File: config.mk
export PLATFORM = asap7
export DESIGN_NAME = cpu_phase_sequencer_flat
export DESIGN_NICKNAME = d
export VERILOG_FILES = /design/src/rtl/cpu_phase_sequencer_pkg.sv /design/src/rtl/cpu_phase_sequencer_if.sv /design/src/rtl/cpu_phase_sequencer_wait_timer.sv /design/src/rtl/cpu_phase_sequencer.sv /design/src/flat_wrapper.sv
export SDC_FILE = /design/constraint.sdc
export NUM_CORES = 1
export LEC_CHECK = 0
export BUFFER_PORTS_ARGS = -buffer_cell BUFx3_ASAP7_75t_R
export CAP_MARGIN = 20
export CELL_PAD_IN_SITES_DETAIL_PLACEMENT = 1
export CELL_PAD_IN_SITES_GLOBAL_PLACEMENT = 2
export CORE_MARGIN = 1
export CORE_UTILIZATION = 39
export CORNER = BC
export DETAILED_ROUTE_END_ITERATION = 6
export PLACE_DENSITY = 0.9
export SLEW_MARGIN = 20
export SYNTH_ARGS = -nofsm -noshare
export SYNTH_HDL_FRONTEND = slang
export SYNTH_SLANG_ARGS = --single-unit
File: constraint.sdc
# times in ps, capacitances in fF
create_clock -name clk -period 345 [get_ports clk]
set_clock_uncertainty 10 [all_clocks]
set_input_delay 51.75 -clock clk [delete_from_list [all_inputs] [get_ports clk]]
set_output_delay 51.75 -clock clk [all_outputs]
set_load 0.5 [all_outputs]
File: src/rtl/cpu_phase_sequencer_pkg.sv
// Shared types and encodings for the CPU phase sequencer.
package cpu_seq_pkg;

  // Controller states; the eight datapath phases are contiguous.
  typedef enum logic [3:0] {
    S_IDLE   = 4'd0,
    S_FETCH  = 4'd1,
    S_DECODE = 4'd2,
    S_REGRD  = 4'd3,
    S_EXEC   = 4'd4,
    S_MEM    = 4'd5,
    S_WBRES  = 4'd6,
    S_WB     = 4'd7,
    S_PCUPD  = 4'd8,
    S_HALT   = 4'd9,
    S_FAULT  = 4'd10
  } state_e;

  // Phase numbers reported on the phase output.
  localparam logic [2:0] PH_FETCH  = 3'b000;
  localparam logic [2:0] PH_DECODE = 3'b001;
  localparam logic [2:0] PH_REGRD  = 3'b010;
  localparam logic [2:0] PH_EXEC   = 3'b011;
  localparam logic [2:0] PH_MEM    = 3'b100;
  localparam logic [2:0] PH_WBRES  = 3'b101;
  localparam logic [2:0] PH_WB     = 3'b110;
  localparam logic [2:0] PH_PCUPD  = 3'b111;

  // Fault causes.
  localparam logic [1:0] FC_NONE  = 2'b00;
  localparam logic [1:0] FC_STACK = 2'b01;
  localparam logic [1:0] FC_MEMTO = 2'b10;

  // One strobe per datapath phase.
  typedef struct packed {
    logic update_pc;
    logic writeback;
    logic wb_resolve;
    logic access_mem;
    logic execute;
    logic reg_read;
    logic decode;
    logic fetch;
  } strobe_t;

  // Phase number for a state; non-busy states report PH_FETCH (000).
  function automatic logic [2:0] phase_of(state_e s);
    logic [2:0] p;
    p = PH_FETCH;
    case (s)
      S_DECODE: p = PH_DECODE;
      S_REGRD:  p = PH_REGRD;
      S_EXEC:   p = PH_EXEC;
      S_MEM:    p = PH_MEM;
      S_WBRES:  p = PH_WBRES;
      S_WB:     p = PH_WB;
      S_PCUPD:  p = PH_PCUPD;
      default:  p = PH_FETCH;
    endcase
    return p;
  endfunction

endpackage

File: src/rtl/cpu_phase_sequencer_if.sv
// Handshake and status bundle between the datapath and the phase sequencer.
interface cpu_phase_sequencer_if;
  logic       run;
  logic       step;
  logic [7:0] instruction;
  logic [7:0] sp;
  logic       mem_r_en;
  logic       mem_w_en;
  logic       mem_ready;

  logic       fetch;
  logic       decode;
  logic       reg_read;
  logic       execute;
  logic       access_mem;
  logic       wb_resolve;
  logic       writeback;
  logic       update_pc;
  logic [2:0] phase;
  logic       busy;
  logic       halted;
  logic       fault;
  logic [1:0] fault_code;
  logic [7:0] retired;

  // Datapath / test side: drives requests, observes strobes.
  modport master (
    output run, step, instruction, sp, mem_r_en, mem_w_en, mem_ready,
    input  fetch, decode, reg_read, execute, access_mem, wb_resolve,
           writeback, update_pc, phase, busy, halted, fault, fault_code, retired
  );

  // Sequencer side.
  modport slave (
    input  run, step, instruction, sp, mem_r_en, mem_w_en, mem_ready,
    output fetch, decode, reg_read, execute, access_mem, wb_resolve,
           writeback, update_pc, phase, busy, halted, fault, fault_code, retired
  );
endinterface

File: src/rtl/cpu_phase_sequencer_wait_timer.sv
// Memory-wait counter: cleared outside MEM, counts stalled cycles inside it.
module seq_wait_timer
  import cpu_seq_pkg::*;
#(
  parameter int unsigned MAX = 15
) (
  input  logic clk,
  input  logic rst,
  input  logic clr_i,
  input  logic inc_i,
  output logic term_o
);
  // term_o flags that the increment happening this cycle reaches MAX.
  localparam logic [7:0] MAX_M1 = 8'(MAX - 1);

  logic [7:0] cnt_q, cnt_d;

  // Clear has priority; increment only when asked.
  always_comb begin
    cnt_d = cnt_q;
    if (clr_i)      cnt_d = 8'd0;
    else if (inc_i) cnt_d = cnt_q + 8'd1;
  end

  // Counter register.
  always_ff @(posedge clk or posedge rst) begin
    if (rst) cnt_q <= 8'd0;
    else     cnt_q <= cnt_d;
  end

  assign term_o = inc_i && (cnt_q == MAX_M1);

endmodule

File: src/rtl/cpu_phase_sequencer.sv
// Eight-phase instruction sequencer with memory-wait timeout, halt and
// stack-limit detection, free-run and single-step operation.
module cpu_phase_sequencer
  import cpu_seq_pkg::*;
#(
  parameter int unsigned MEM_WAIT_MAX = 15,
  parameter logic [7:0]  SP_LIMIT     = 8'h7F
) (
  input  logic clk,
  input  logic rst,
  cpu_phase_sequencer_if.slave bus
);

  state_e     state_q, state_d;
  logic       run_q;
  logic       run_rise;
  logic       mem_act;
  logic [1:0] code_q, code_d;
  strobe_t    strobe_q, strobe_d;
  logic [2:0] phase_q, phase_d;
  logic       busy_q, busy_d;
  logic       halted_q, halted_d;
  logic       fault_q, fault_d;
  logic [7:0] retired_q, retired_d;
  logic       tmr_clr, tmr_inc, tmr_term;

  assign run_rise = bus.run & ~run_q;
  assign mem_act  = bus.mem_r_en | bus.mem_w_en;
  // Counter is held at zero everywhere but MEM, so every MEM entry starts fresh.
  assign tmr_clr  = (state_q != S_MEM);

  seq_wait_timer #(.MAX(MEM_WAIT_MAX)) u_wait (
    .clk    (clk),
    .rst    (rst),
    .clr_i  (tmr_clr),
    .inc_i  (tmr_inc),
    .term_o (tmr_term)
  );

  // State, run-edge history and all registered outputs.
  always_ff @(posedge clk or posedge rst) begin
    if (rst) begin
      state_q   <= S_IDLE;
      run_q     <= 1'b0;
      code_q    <= FC_NONE;
      strobe_q  <= '0;
      phase_q   <= PH_FETCH;
      busy_q    <= 1'b0;
      halted_q  <= 1'b0;
      fault_q   <= 1'b0;
      retired_q <= 8'd0;
    end else begin
      state_q   <= state_d;
      run_q     <= bus.run;
      code_q    <= code_d;
      strobe_q  <= strobe_d;
      phase_q   <= phase_d;
      busy_q    <= busy_d;
      halted_q  <= halted_d;
      fault_q   <= fault_d;
      retired_q <= retired_d;
    end
  end

  // Next-state: phase walk, memory handshake, halt/fault and loop decision.
  always_comb begin
    state_d = state_q;
    code_d  = code_q;
    tmr_inc = 1'b0;
    unique case (state_q)
      S_IDLE:   if (run_rise) state_d = S_FETCH;
      S_FETCH:  state_d = S_DECODE;
      S_DECODE: state_d = (bus.instruction == 8'h00) ? S_HALT : S_REGRD;
      S_REGRD:  state_d = S_EXEC;
      S_EXEC:   state_d = S_MEM;
      S_MEM: begin
        if (!mem_act || bus.mem_ready) begin
          state_d = S_WBRES;
        end else begin
          tmr_inc = 1'b1;
          if (tmr_term) begin
            state_d = S_FAULT;
            code_d  = FC_MEMTO;
          end
        end
      end
      S_WBRES:  state_d = S_WB;
      S_WB:     state_d = S_PCUPD;
      S_PCUPD: begin
        // Stack check wins over any continue request.
        if (bus.sp < SP_LIMIT) begin
          state_d = S_FAULT;
          code_d  = FC_STACK;
        end else if (bus.step) begin
          state_d = S_IDLE;
        end else if (bus.run) begin
          state_d = S_FETCH;
        end else begin
          state_d = S_IDLE;
        end
      end
      S_HALT:   state_d = S_HALT;
      S_FAULT:  state_d = S_FAULT;
      default:  state_d = S_IDLE;
    endcase
  end

  // Output decode from the upcoming state so every output is a flop.
  always_comb begin
    strobe_d = '0;
    case (state_d)
      S_FETCH:  strobe_d.fetch      = 1'b1;
      S_DECODE: strobe_d.decode     = 1'b1;
      S_REGRD:  strobe_d.reg_read   = 1'b1;
      S_EXEC:   strobe_d.execute    = 1'b1;
      S_MEM:    strobe_d.access_mem = mem_act;
      S_WBRES:  strobe_d.wb_resolve = 1'b1;
      S_WB:     strobe_d.writeback  = 1'b1;
      S_PCUPD:  strobe_d.update_pc  = 1'b1;
      default:  strobe_d = '0;
    endcase
    phase_d   = phase_of(state_d);
    busy_d    = (state_d != S_IDLE) && (state_d != S_HALT) && (state_d != S_FAULT);
    halted_d  = (state_d == S_HALT);
    fault_d   = (state_d == S_FAULT);
    retired_d = (state_q == S_PCUPD) ? retired_q + 8'd1 : retired_q;
  end

  assign bus.fetch      = strobe_q.fetch;
  assign bus.decode     = strobe_q.decode;
  assign bus.reg_read   = strobe_q.reg_read;
  assign bus.execute    = strobe_q.execute;
  assign bus.access_mem = strobe_q.access_mem;
  assign bus.wb_resolve = strobe_q.wb_resolve;
  assign bus.writeback  = strobe_q.writeback;
  assign bus.update_pc  = strobe_q.update_pc;
  assign bus.phase      = phase_q;
  assign bus.busy       = busy_q;
  assign bus.halted     = halted_q;
  assign bus.fault      = fault_q;
  assign bus.fault_code = code_q;
  assign bus.retired    = retired_q;

endmodule

File: src/flat_wrapper.sv
// flat-port wrapper written by rule: the top's interface ports become plain ports
module cpu_phase_sequencer_flat import cpu_seq_pkg::*;
#(
  parameter int unsigned MEM_WAIT_MAX = 15,
  parameter logic [7:0]  SP_LIMIT     = 8'h7F
)
  (clk, rst, bus_run, bus_step, bus_instruction, bus_sp, bus_mem_r_en, bus_mem_w_en, bus_mem_ready, bus_fetch, bus_decode, bus_reg_read, bus_execute, bus_access_mem, bus_wb_resolve, bus_writeback, bus_update_pc, bus_phase, bus_busy, bus_halted, bus_fault, bus_fault_code, bus_retired);
  cpu_phase_sequencer_if bus_i ();
  input  logic clk;
  input  logic rst;
  input wire logic [$bits(bus_i.run)-1:0] bus_run;
  input wire logic [$bits(bus_i.step)-1:0] bus_step;
  input wire logic [$bits(bus_i.instruction)-1:0] bus_instruction;
  input wire logic [$bits(bus_i.sp)-1:0] bus_sp;
  input wire logic [$bits(bus_i.mem_r_en)-1:0] bus_mem_r_en;
  input wire logic [$bits(bus_i.mem_w_en)-1:0] bus_mem_w_en;
  input wire logic [$bits(bus_i.mem_ready)-1:0] bus_mem_ready;
  output wire logic [$bits(bus_i.fetch)-1:0] bus_fetch;
  output wire logic [$bits(bus_i.decode)-1:0] bus_decode;
  output wire logic [$bits(bus_i.reg_read)-1:0] bus_reg_read;
  output wire logic [$bits(bus_i.execute)-1:0] bus_execute;
  output wire logic [$bits(bus_i.access_mem)-1:0] bus_access_mem;
  output wire logic [$bits(bus_i.wb_resolve)-1:0] bus_wb_resolve;
  output wire logic [$bits(bus_i.writeback)-1:0] bus_writeback;
  output wire logic [$bits(bus_i.update_pc)-1:0] bus_update_pc;
  output wire logic [$bits(bus_i.phase)-1:0] bus_phase;
  output wire logic [$bits(bus_i.busy)-1:0] bus_busy;
  output wire logic [$bits(bus_i.halted)-1:0] bus_halted;
  output wire logic [$bits(bus_i.fault)-1:0] bus_fault;
  output wire logic [$bits(bus_i.fault_code)-1:0] bus_fault_code;
  output wire logic [$bits(bus_i.retired)-1:0] bus_retired;
  assign bus_i.run = bus_run;
  assign bus_i.step = bus_step;
  assign bus_i.instruction = bus_instruction;
  assign bus_i.sp = bus_sp;
  assign bus_i.mem_r_en = bus_mem_r_en;
  assign bus_i.mem_w_en = bus_mem_w_en;
  assign bus_i.mem_ready = bus_mem_ready;
  assign bus_fetch = bus_i.fetch;
  assign bus_decode = bus_i.decode;
  assign bus_reg_read = bus_i.reg_read;
  assign bus_execute = bus_i.execute;
  assign bus_access_mem = bus_i.access_mem;
  assign bus_wb_resolve = bus_i.wb_resolve;
  assign bus_writeback = bus_i.writeback;
  assign bus_update_pc = bus_i.update_pc;
  assign bus_phase = bus_i.phase;
  assign bus_busy = bus_i.busy;
  assign bus_halted = bus_i.halted;
  assign bus_fault = bus_i.fault;
  assign bus_fault_code = bus_i.fault_code;
  assign bus_retired = bus_i.retired;
  cpu_phase_sequencer #(.MEM_WAIT_MAX(MEM_WAIT_MAX), .SP_LIMIT(SP_LIMIT)) u_core (.clk(clk), .rst(rst), .bus(bus_i));
endmodule
Word-level counts from Yosys, hierarchy flattened
Index checks and enable logic that the tools add are counted.

operators by class
  mux-type cells = 25
  $lt $le $gt $ge = 1
  reductions and logical operators = 11
  add/sub/neg operators = 2
  equal/unequal tests = 27
  bitwise operators = 3

operators by type and width
  kind                                                 count
  one-hot mux 4 bit (11 select lines)                  1
  equality test 4 x 3 -> 1 bit, second input constant  8
  equality test 4 bit, second input constant           6
  two-way mux 4 bit                                    6
  one-hot mux 3 bit (7 select lines)                   1
  adder 8 x 1 -> 8 bit, second input constant          2
  equality test 4 x 2 -> 1 bit, second input constant  4
  two-way mux 8 bit                                    2
  two-way mux 1 bit                                    11
  equality test 4 x 1 -> 1 bit, second input constant  2
  equality test 8 x 4 -> 1 bit, second input constant  1
  logical NOT 8 bit                                    1
  < comparator 8 x 7 -> 1 bit, second input constant   1
  != test 4 bit, second input constant                 2
  two-way mux 2 bit                                    3
  logical NOT 4 bit                                    1
  != test 2 x 1 -> 1 bit, second input constant        2
  != test 4 x 3 -> 1 bit, second input constant        1
  one-hot mux 2 bit (2 select lines)                   1
  AND reduction 4 bit                                  1
  nonzero test 2 bit                                   2
  nonzero test 4 bit                                   1
  logical AND 1 bit                                    3
  != test 2 bit, second input constant                 1
  other kinds (5)                                      5

word-level totals
  logic and storage cells = 86
  output and inout bits = 24
  register bits after elaboration = 37
  input bits = 23

Logic depth before layout (Yosys ltp)
Gate-level depths: netlist of run 1.

  depth in word-level cells = 12
  mapped depth = 7
  depth with buffers taken out = 6

Modules after synthesis
From an unflattened synthesis of run 1, not the netlist that was laid out.

second synthesis, totals
  cells, all modules = 183
  area total of the unflattened synthesis = 27.265 um^2

by module, submodules not included
  module               area an instance (um^2)  instances  sequential area each (um^2)  cells each
  cpu_phase_sequencer  21.068                   1          10.993                       142
  seq_wait_timer       6.196                    1          3.033                        41

Least setup slack after synthesis of run 1
No wires, ideal clock.

  path kind = input to register
  start point = input bus_instruction[7]
  end point = register u_core.strobe_q (netlist bit u_core.bus.access_mem)
  buffers on the path = 0
  data arrival time = 182.9 ps
  required time = 320.0 ps
  stages = 5
  setup time = 15.0 ps
  path slack = 137.1 ps
  cell sequence = OR4x1 OR5x1 AOI221x1 AND3x2 AND4x1

RTL lines
  element               RTL line                   RTL
  from (decl)           flat_wrapper.sv:13         input wire logic [$bits(bus_i.instruction)-1:0] bus_instruction;
  to (signal assigned)  cpu_phase_sequencer.sv:56  strobe_q <= strobe_d;
  to (decl)             cpu_phase_sequencer.sv:19  strobe_t strobe_q, strobe_d;

Worst setup path after layout of run 1
  start point = register u_core.state_q[0]
  end point = register u_core.busy_q (netlist: u_core.bus.busy)

on the way
  cells in the longest elaborated chain, start to end = 9
  elaborated cells on any way between the ends = 22
  classes of those cells = eq/ne (12); mux (5); reduce/logical (5)

RTL lines
  element                                                     RTL line                              RTL
  from (decl)                                                 cpu_phase_sequencer.sv:14             state_e state_q, state_d;
  from (signal assigned)                                      cpu_phase_sequencer.sv:53             state_q <= state_d;
  equality test 4 x 3 -> 1 bit                                cpu_phase_sequencer.sv:70             unique case (state_q)
  two-way mux 1 bit                                           cpu_phase_sequencer.sv:70
  logical AND 1 bit                                           cpu_phase_sequencer_wait_timer.sv:31  assign term_o = inc_i && (cnt_q == MAX_M1);
  two-way mux 4 bit                                           cpu_phase_sequencer.sv:81             if (tmr_term) begin
  two-way mux 4 bit                                           cpu_phase_sequencer.sv:77             if (!mem_act || bus.mem_ready) begin
  one-hot mux 4 bit (11 select lines) (*)                     cpu_phase_sequencer.sv:70
  != test 4 bit / nonzero test 4 bit (equally long branches)  cpu_phase_sequencer.sv:123            busy_d = (state_d != S_IDLE) && (state_d != S_HALT) && (state_d != S_FAULT);
  logical AND 1 bit                                           cpu_phase_sequencer.sv:123
  logical AND 1 bit (*)                                       cpu_phase_sequencer.sv:123
  named net u_core.busy_d                                     cpu_phase_sequencer.sv:21             logic busy_q, busy_d;
  to (signal assigned)                                        cpu_phase_sequencer.sv:58             busy_q <= busy_d;
  to (decl)                                                   cpu_phase_sequencer.sv:21

The timed path passes the listed nets; every way through them passes the cells marked *.
A chain may end at the register's enable or synchronous reset.

==> flow_summary.toml, run 1 <==
[grt]
grt_pass1_vias = 1827
grt_pass1_wl_um = 810
grt_max_degree = 38
grt-ovfl-total = 0
track_usage_pct = 5.80

[timing]
fin_crit_ps = 241
finalCritPeriodShare_pct = 70.0
worst_slack_ps = 104
max_freq_ghz = 4.14
tightest_slew_ps = 83.1
rsz0062_at_grt = "no"
finalSetupTns_ps = 0
maxSlewHeadroom_pct = 74.0
setup_violations = 0
timing.final.max_slew_violations = 0
hold_viol_final = 0

[floorplan]
initial_utilization_pct = 40.1
dieHeight_um = 10.3
placeableCoreArea_um2 = 66.5
die_w_um = 10.3
die_area_um2 = 105
rows = 30
io_pins = 47

[status]
status = "complete, no violations"

[clocking]
insertion_delay_ps = 38
numCtsBuffers = 5
cts_tree = "done"
clkSinkCount = 37
clkTransAtPathRegs_ps = 23
clk_path_buf_depth = 2
cts_resized = 0
cts_max_level = 2
root_buffer = "BUFx2"

[pwr]
leakage_uw = 0.0173
p_comb_share_pct = 9.9
total_power_uw = 199
ir_drop_v = 0.00143
power_switching_uw = 60.0
swShare_pct = 30.1
power_frac_clock_pct = 42.7
internal_power_uw = 139
p_seq_share_pct = 47.4
p_per_area_nw_per_um2 = 5810

[final_layout]
fin_area_um2 = 34.2
fin_nets = 288
fin_cells = 325
syn_to_final_growth_pct = 28.4
diodes = 0
drive_gt1_share_pct = 32.5

[placement]
port_buffers = 46
dpl.hpwl_um = 382
dp_cells = 317
dp_slack_ps = 108
gp_congestion = 0.506
place_area_um2 = 33.5

[drt]
ant_nets = 0
first_iter_violations = 46
routed_wl_um = 472
drc = 0
wl_per_cell_um = 1.45
via_count = 1784
vias_per_cell = 5.49
drt-pass1-iter-count = 3

[synth]
ys_types = 32
ys_seq_elements = 37
netlist_area_um2 = 26.7
seq_area_frac_synth_pct = 52.6
avgSynthCellArea_um2 = 0.148
synth_warnings = 1
synth_cells = 180

[worst_setup_path]
critical_path_class = "flop to flop"
max_stage_delay_ps = 69
crit_chain = "INVx2 > AND4x1 > AND3x1 > OR4x1 > AO221x2"
path_delay_family = "simple AND/OR/NAND/NOR gates"
cp_data_required_time_ps = 359
path_max_fanout = 11
arrival_ps = 255
start_kind = "flop"
path_buf_inv = 1
cp_slowest_cell = "DFFASRHQNx1"
end_kind = "flop"

[flow_run]
drv_cap = 0

[hold_path]
hp-class = "primary input to flop"
## path summary, 6_finish.rpt
| kind | startpoint | end | slack [ps] | cells after the start |
|---|---|---|---|---|
| setup reg to reg | u_core.state_q[0]$_DFF_PP0_ | u_core.bus.busy$_DFF_PP0_ | 104 | 5 |
| max in group asynchronous | rst | u_core.bus.wb_resolve$_DFF_PP0_ | 277 | 3 |
| hold / removal | bus_run | u_core.run_q$_DFF_PP0_ | 13 | 2 |
| setup / recovery | u_core.state_q[0]$_DFF_PP0_ | u_core.bus.busy$_DFF_PP0_ | 104 | 5 |
| hold reg to reg | u_core.bus.fault_code[0]$_DFFE_PP0P_ | u_core.bus.fault_code[0]$_DFFE_PP0P_ | 29 | 1 |
| min in group asynchronous | rst | u_core.bus.execute$_DFF_PP0_ | 27 | 3 |
## power groups by stage
stage / clock, uW / sequential (uW) / combinational (uW)
2_1_floorplan: 0 / 97.5 / 9.60
3_3_place_gp: 0 / 97.5 / 19.4
3_5_place_dp: 0 / 97.5 / 19.5
4_1_cts: 86.9 / 94.3 / 19.8
5_1_grt: 90.5 / 94.3 / 21.0
6_report: 85.0 / 94.3 / 19.7
## synth_stat cells
master | number | area [um^2]
AND4x1 | 11 | 1.12
BUFx6f | 1 | 0.146
XNOR2x2 | 7 | 1.12
XOR2x2 | 1 | 0.160
AND2x2 | 7 | 0.612
INVx4 | 1 | 0.0875
AND4x2 | 1 | 0.117
AND3x2 | 1 | 0.102
OR4x1 | 5 | 0.510
OA22x2 | 1 | 0.146
AO221x2 | 1 | 0.160
TIEHIx1 | 1 | 0.0437
DFFASRHQNx1 | 37 | 14.0
INVx1 | 35 | 1.53
OA31x2 | 1 | 0.219
NAND2x1 | 11 | 0.962
OA21x2 | 1 | 0.102
BUFx2 | 2 | 0.146
OR2x4 | 1 | 0.117
OAI21x1 | 4 | 0.467
AND3x1 | 13 | 1.14
AOI221x1 | 1 | 0.204
OR2x2 | 4 | 0.350
BUFx3 | 3 | 0.262
OR3x1 | 10 | 0.875
AO31x2 | 1 | 0.233
AO21x1 | 7 | 0.612
NOR2x1 | 4 | 0.350
OAI22x1 | 1 | 0.146
INVx2 | 2 | 0.117
OR5x1 | 3 | 0.350
OR3x4 | 1 | 0.131
## routing by layer
layer	track usage [%]	wire (um)	part of all wire (%)
M7	0	0	0
M6	0	0	0
M5	2.88	29	6.1
M4	2.47	37	7.8
M3	10.8	222	47
M2	12.5	184	39
## kinds of logic (layout without fill, tap and decap cells)
logic type	after synthesis	count (layout)	synth area share (%)
DFF	37	37	52.6
other	1	37	0.164
AOI/OAI and AO/OA	18	18	8.58
buffers and inverters	44	93	8.58
xor gates and xnor gates	8	8	4.81
and+or+nand+nor	72	72	25.3
## flip-flops by register name (all words and copies together), names as in the netlist, 2 cells and up
register               count
u_core.u_wait.cnt_q        8
u_core.state_q             4
u_core.bus.phase           3
u_core.bus.fault_code      2
u_core.bus.retired         8
## worst register-to-register path: cells and delay by family (launching register included)
family	cells	stage delay, ps
and+or+nand+nor	3	95
buffers and inverters	1	23
AOI/OAI and AO/OA	1	31
DFF	1	69
## layout make-up
| type | instances | area (um^2) |
|---|---|---|
| clock buffers | 7 | 0.612 |
| fillers | 491 | 32.3 |
| inverters | 38 | 1.74 |
| multi-input cells | 98 | 10.3 |
| flip-flops and latches | 37 | 14.0 |
| well taps | 60 | 1.75 |
| tie cells | 37 | 1.62 |
| repair buffers | 48 | 4.18 |
## placed cells by master (no fill, tap or decap), types with 3 or more instances in the layout
cell / instances
AND4x1: 11
OR5x1: 3
NAND2x1: 11
AND2x2: 7
AO21x1: 7
BUFx3: 47
DFFASRHQNx1: 37
OR4x1: 5
OR2x2: 4
TIEHIx1: 37
OR3x1: 10
INVx1: 35
AND3x1: 13
BUFx2: 7
XNOR2x2: 7
NOR2x1: 4
OAI21x1: 4
## timing repair
| action | in CTS | in global routing |
|---|---|---|
| setup buffers | 0 | 0 |
| endpoints found under the hold margin | 1 | 0 |
| hold buffers | 1 | 0 |
| setup endpoints to repair | 0 | 0 |
## through the flow
stage | hold WS [ps] | util [%]
after floorplan | 27.5 | -
after global placement | 29.4 | 50.5
after detailed placement | 29.1 | 50.5
after CTS | 12.2 | 51.5
after global routing | 10.9 | 51.5
final | 13.3 | 51.5
Note: power is estimated with default switching activity, not from simulation.
==> inputs of run 2 (changes only) <==
Settings changed: CORE_UTILIZATION 39 to 36, PLACE_DENSITY 0.9 to 0.85.
Clock period 345 ps to 230 ps, I/O delays scaled along.
==> run 2 against run 1 <==
Against the previous run:
- final cell count up 3.1%
- largest power group is now clock
- routed wire length up 5.5%
- worst setup slack worse by 91 ps
- via count up 4.8%
==> flow_summary.toml, run 2 (synthesis results as in run 1) <==
[floorplan]
die_w_um = 10.6
dieHeight_um = 10.6
rows = 31
initial_utilization_pct = 37.3
io_pins = 47
die_area_um2 = 112
placeableCoreArea_um2 = 71.4

[timing]
finalSetupTns_ps = 0
tightest_slew_ps = 81.8
max_freq_ghz = 4.60
whs_ps = 2.19
worst_slack_ps = 12.5
timing.final.max_slew_violations = 0
hold_viol_final = 0
finalCritPeriodShare_pct = 94.5
setup_violations = 0
maxSlewHeadroom_pct = 74.4
rsz0062_at_grt = "no"
fin_crit_ps = 217

[drt]
dr_wl_m4_um = 43
routed_wl_um = 498
drt-pass1-iter-count = 3
first_iter_violations = 17
wl_per_cell_um = 1.49
via_count = 1869
dr_wl_m3_um = 229
ant_nets = 0
vias_per_cell = 5.58
drc = 0
m2_length_um = 196

[clocking]
clkSinkCount = 37
cts_tree = "done"
cts_max_level = 2
clk_path_buf_depth = 2
numCtsBuffers = 5
cts_setup_buffers = 0
root_buffer = "BUFx2"
insertion_delay_ps = 39
clkTransAtPathRegs_ps = 26

[worst_setup_path]
crit_chain = "INVx2 > AND4x2 > AOI221x1 > AND3x2 > INVx4 > AO221x2"
cp_data_required_time_ps = 245
cp_slowest_cell = "DFFASRHQNx1"
end_kind = "flop"
arrival_ps = 233
start_kind = "flop"
path_max_fanout = 10
critical_path_class = "flop to flop"
max_stage_delay_ps = 70

[hold_path]
hp-class = "primary input to flop"

[grt]
track_usage_pct = 5.82
grt_max_degree = 38
grt_pass1_vias = 1884
grt-ovfl-total = 0
grt_pass1_wl_um = 832

[final_layout]
fin_nets = 295
syn_to_final_growth_pct = 31.9
layout_commonest_cell = "BUFx3"
layout_common_cells = "BUFx3, DFFASRHQNx1, TIEHIx1"
nFillCells = 501
diodes = 0
drive_gt1_share_pct = 34.4

[pwr]
p_per_area_nw_per_um2 = 9800
leakage_uw = 0.0184
ir_drop_v = 0.00268
total_power_uw = 345

[flow_run]
drv_cap = 0

[placement]
gp_congestion = 0.508
dp_slack_ps = 16.6
port_buffers = 46
dpl.hpwl_um = 384

[status]
status = "complete, no violations"
==> run 2: cell count changes in the layout (fill, tap and decap cells not counted), sizes merged <==
cell	previous run	this run
BUF	55	63
==> run 2: through the flow <==
| stage | area (um^2) | utilization (%) | cells |
|---|---|---|---|
| global placement | 34.1 | 47.8 | 325 |
| detailed placement | 34.1 | 47.8 | 325 |
| finish | 35.2 | 49.3 | 335 |
| CTS | 35.2 | 49.3 | 335 |
| floorplan | 28.2 | - | 216 |
| global route | 35.2 | 49.3 | 335 |
==> run 2: path summary, 6_finish.rpt <==
path	end	cells past startpoint	slack, ps	from
min reg2reg	u_core.bus.fault_code[0]$_DFFE_PP0P_	1	29	u_core.bus.fault_code[0]$_DFFE_PP0P_
max reg2reg	u_core.bus.busy$_DFF_PP0_	6	13	u_core.state_q[0]$_DFF_PP0_
min	u_core.bus.fault_code[0]$_DFFE_PP0P_	3	2	bus_sp[7]
max in group asynchronous	u_core.state_q[2]$_DFF_PP0_	3	181	rst
min in group asynchronous	u_core.bus.writeback$_DFF_PP0_	3	9	rst
max	u_core.bus.busy$_DFF_PP0_	6	13	u_core.state_q[0]$_DFF_PP0_
==> run 2: timing repair <==
action | CTS | global route
hold buffers | 2 | 0
hold endpoints to repair | 1 | 0
gates resized for setup | 0 | 0
==> run 2: area by class of cell <==
cell class | count | area [um^2] | share of cell area, %
Inverter | 38 | 1.74 | 4.93
Multi-Input combinational cell | 98 | 10.3 | 29.3
Sequential cell | 37 | 14.0 | 39.9
Tap cell | 62 | 1.81 | 5.14
Tie cell | 37 | 1.62 | 4.60
Timing Repair Buffer | 55 | 4.78 | 13.6
Clock buffer | 8 | 0.904 | 2.57
==> run 2: worst max-delay path: cells and delay by family, from the launching register on <==
kind            cells  cell delay [ps]
flops               1               70
compound gates      2               33
buf+inv             2               31
simple gates        2               58
==> run 2: power breakdown <==
| part | internal (uW) | switching [uW] |
|---|---|---|
| clock | 93.3 | 79.8 |
| combinational | 13.5 | 16.7 |
| sequential | 141 | 0.468 |
==> run 2: metal layers <==
| layer | vias to the layer above | track usage, % | share of wire (%) |
|---|---|---|---|
| M7 | - | 0 | 0 |
| M6 | 0 | 0 | 0 |
| M5 | 0 | 2.79 | 5.6 |
| M4 | 29 | 2.94 | 8.6 |
| M3 | 87 | 11.1 | 46 |
| M2 | 1018 | 11.9 | 39 |
| M1 | 735 | - | - |
==> inputs of run 3 (changes only) <==
==> constraint.sdc (replaced) <==
# times in ps, capacitances in fF
create_clock -name clk -period 230 [get_ports clk]
set_clock_uncertainty 10 [all_clocks]
set_input_delay 23 -clock clk [delete_from_list [all_inputs] [get_ports clk]]
set_output_delay 23 -clock clk [all_outputs]
set_load 0.5 [all_outputs]
==> run 3 against run 2 <==
Against the previous run:
- fmax shrank 0.41%
- clock power is essentially flat
- sequential power is essentially flat
- count of clock-buffer cells in the layout is the same
- critical path type unchanged
==> flow_summary.toml, run 3 (synthesis results as in run 1) <==
[timing]
finalSetupTns_ps = 0
fin_crit_ps = 218
timing.final.max_slew_violations = 0
hold_viol_final = 0
rsz0062_at_grt = "no"
setup_violations = 0
maxSlewHeadroom_pct = 65.1
finalCritPeriodShare_pct = 94.9
max_freq_ghz = 4.58
tightest_slew_ps = 112
whs_ps = 0.883
worst_slack_ps = 11.6

[floorplan]
die_area_um2 = 112
rows = 31
initial_utilization_pct = 37.3
io_pins = 47
die_w_um = 10.6
placeableCoreArea_um2 = 71.4
dieHeight_um = 10.6

[clocking]
clkSinkCount = 37
cts_tree = "done"
numCtsBuffers = 5
clkTransAtPathRegs_ps = 26
cts_resized = 0
clk_path_buf_depth = 2
insertion_delay_ps = 39
cts_max_level = 2
root_buffer = "BUFx2"

[placement]
gp_congestion = 0.503
dp_slack_ps = 18.2
dpl.hpwl_um = 402
place_area_um2 = 34.2
port_buffers = 46

[final_layout]
fin_nets = 298
fin_area_um2 = 35.5
syn_to_final_growth_pct = 33.0
drive_gt1_share_pct = 35.1
layout_common_cells = "BUFx3, DFFASRHQNx1, TIEHIx1"
nFillCells = 505
diodes = 0
final_core_utilization_pct = 49.7
layout_commonest_cell = "BUFx3"

[pwr]
p_per_area_nw_per_um2 = 9810
swShare_pct = 28.4
power_switching_uw = 98.8
power_frac_clock_pct = 50.2
p_seq_share_pct = 40.6
leakage_uw = 0.0186
ir_drop_v = 0.00214
p_comb_share_pct = 9.2
internal_power_uw = 249

[grt]
grt-ovfl-total = 0
track_usage_pct = 5.87
grt_pass1_vias = 1941
grt_max_degree = 21
grt_pass1_wl_um = 857

[status]
status = "complete, no violations"

[drt]
drc = 0
vias_per_cell = 5.64
drt-pass1-iter-count = 2
m2_length_um = 202
wl_per_cell_um = 1.49
via_count = 1906
dr_wl_m4_um = 42
routed_wl_um = 505
ant_nets = 0
dr_wl_m3_um = 241
first_iter_violations = 19

[flow_run]
drv_cap = 0

[worst_setup_path]
critical_path_class = "flop to flop"
path_max_fanout = 10
start_kind = "flop"
arrival_ps = 234
r2r_cells = 6
cp_data_required_time_ps = 245
end_kind = "flop"

[hold_path]
hold_depth = 4
hp-class = "primary input to flop"
[run 3: cell types whose count changed in the layout (fill, tap and decap cells not counted), sizes merged]
cell	change
BUF	+3
[run 3: through the flow]
| stage | std cells | power, uW |
|---|---|---|
| after floorplan | 216 | 161 |
| after global placement | 325 | 176 |
| after detailed placement | 325 | 176 |
| after CTS | 338 | 350 |
| after global routing | 338 | 360 |
| final | 338 | 348 |
[run 3: layout make-up]
class                           instances  area (um^2)  share of cell area, %
Clock buffer                            8        0.904                   2.55
Timing Repair Buffer                   58         5.06                   14.3
Sequential cell                        37         14.0                   39.6
Tap cell                               62         1.81                   5.10
Inverter                               38         1.74                   4.89
Multi-Input combinational cell         98         10.3                   29.1
Tie cell                               37         1.62                   4.56
[run 3: final timing paths]
check,slack (ps),start,to
max reg2reg,12,u_core.state_q[0]$_DFF_PP0_,u_core.bus.busy$_DFF_PP0_
min reg2reg,30,u_core.bus.fault_code[0]$_DFFE_PP0P_,u_core.bus.fault_code[0]$_DFFE_PP0P_
max in group asynchronous,144,rst,u_core.u_wait.cnt_q[7]$_DFFE_PP0P_
min in group asynchronous,6,rst,u_core.bus.halted$_DFF_PP0_
min,0.9,bus_mem_w_en,u_core.bus.access_mem$_DFF_PP0_
max,12,u_core.state_q[0]$_DFF_PP0_,u_core.bus.busy$_DFF_PP0_
[run 3: power by group through the flow]
stage	logic, uW	clock network, uW	registers, uW
after floorplan	14.4	0	146
after global placement	29.7	0	146
after detailed placement	29.9	0	146
after CTS	31.8	176	141
after global routing	34.0	184	141
final	31.9	175	141
[run 3: critical path, stage by stage, from the launching register on]
cell,delay [ps]
DFFASRHQNx1,70
INVx2,24
AND4x2,30
AOI221x1,13
AND3x2,29
INVx4,7
AO221x2,20
[run 3: per-layer routing]
layer	share of wire [%]	track usage, %	vias up
M6	0	0	0
M3	48	11.4	85
M4	8.3	3.08	31
M2	40	12.4	1049
M7	0	0	-
M5	3.8	1.89	0
M1	-	-	741
[run 3: repair_timing]
| action | CTS | global route |
|---|---|---|
| hold buffers | 5 | 0 |
| endpoints found under the hold margin | 19 | 0 |
| setup buffers | 0 | 0 |
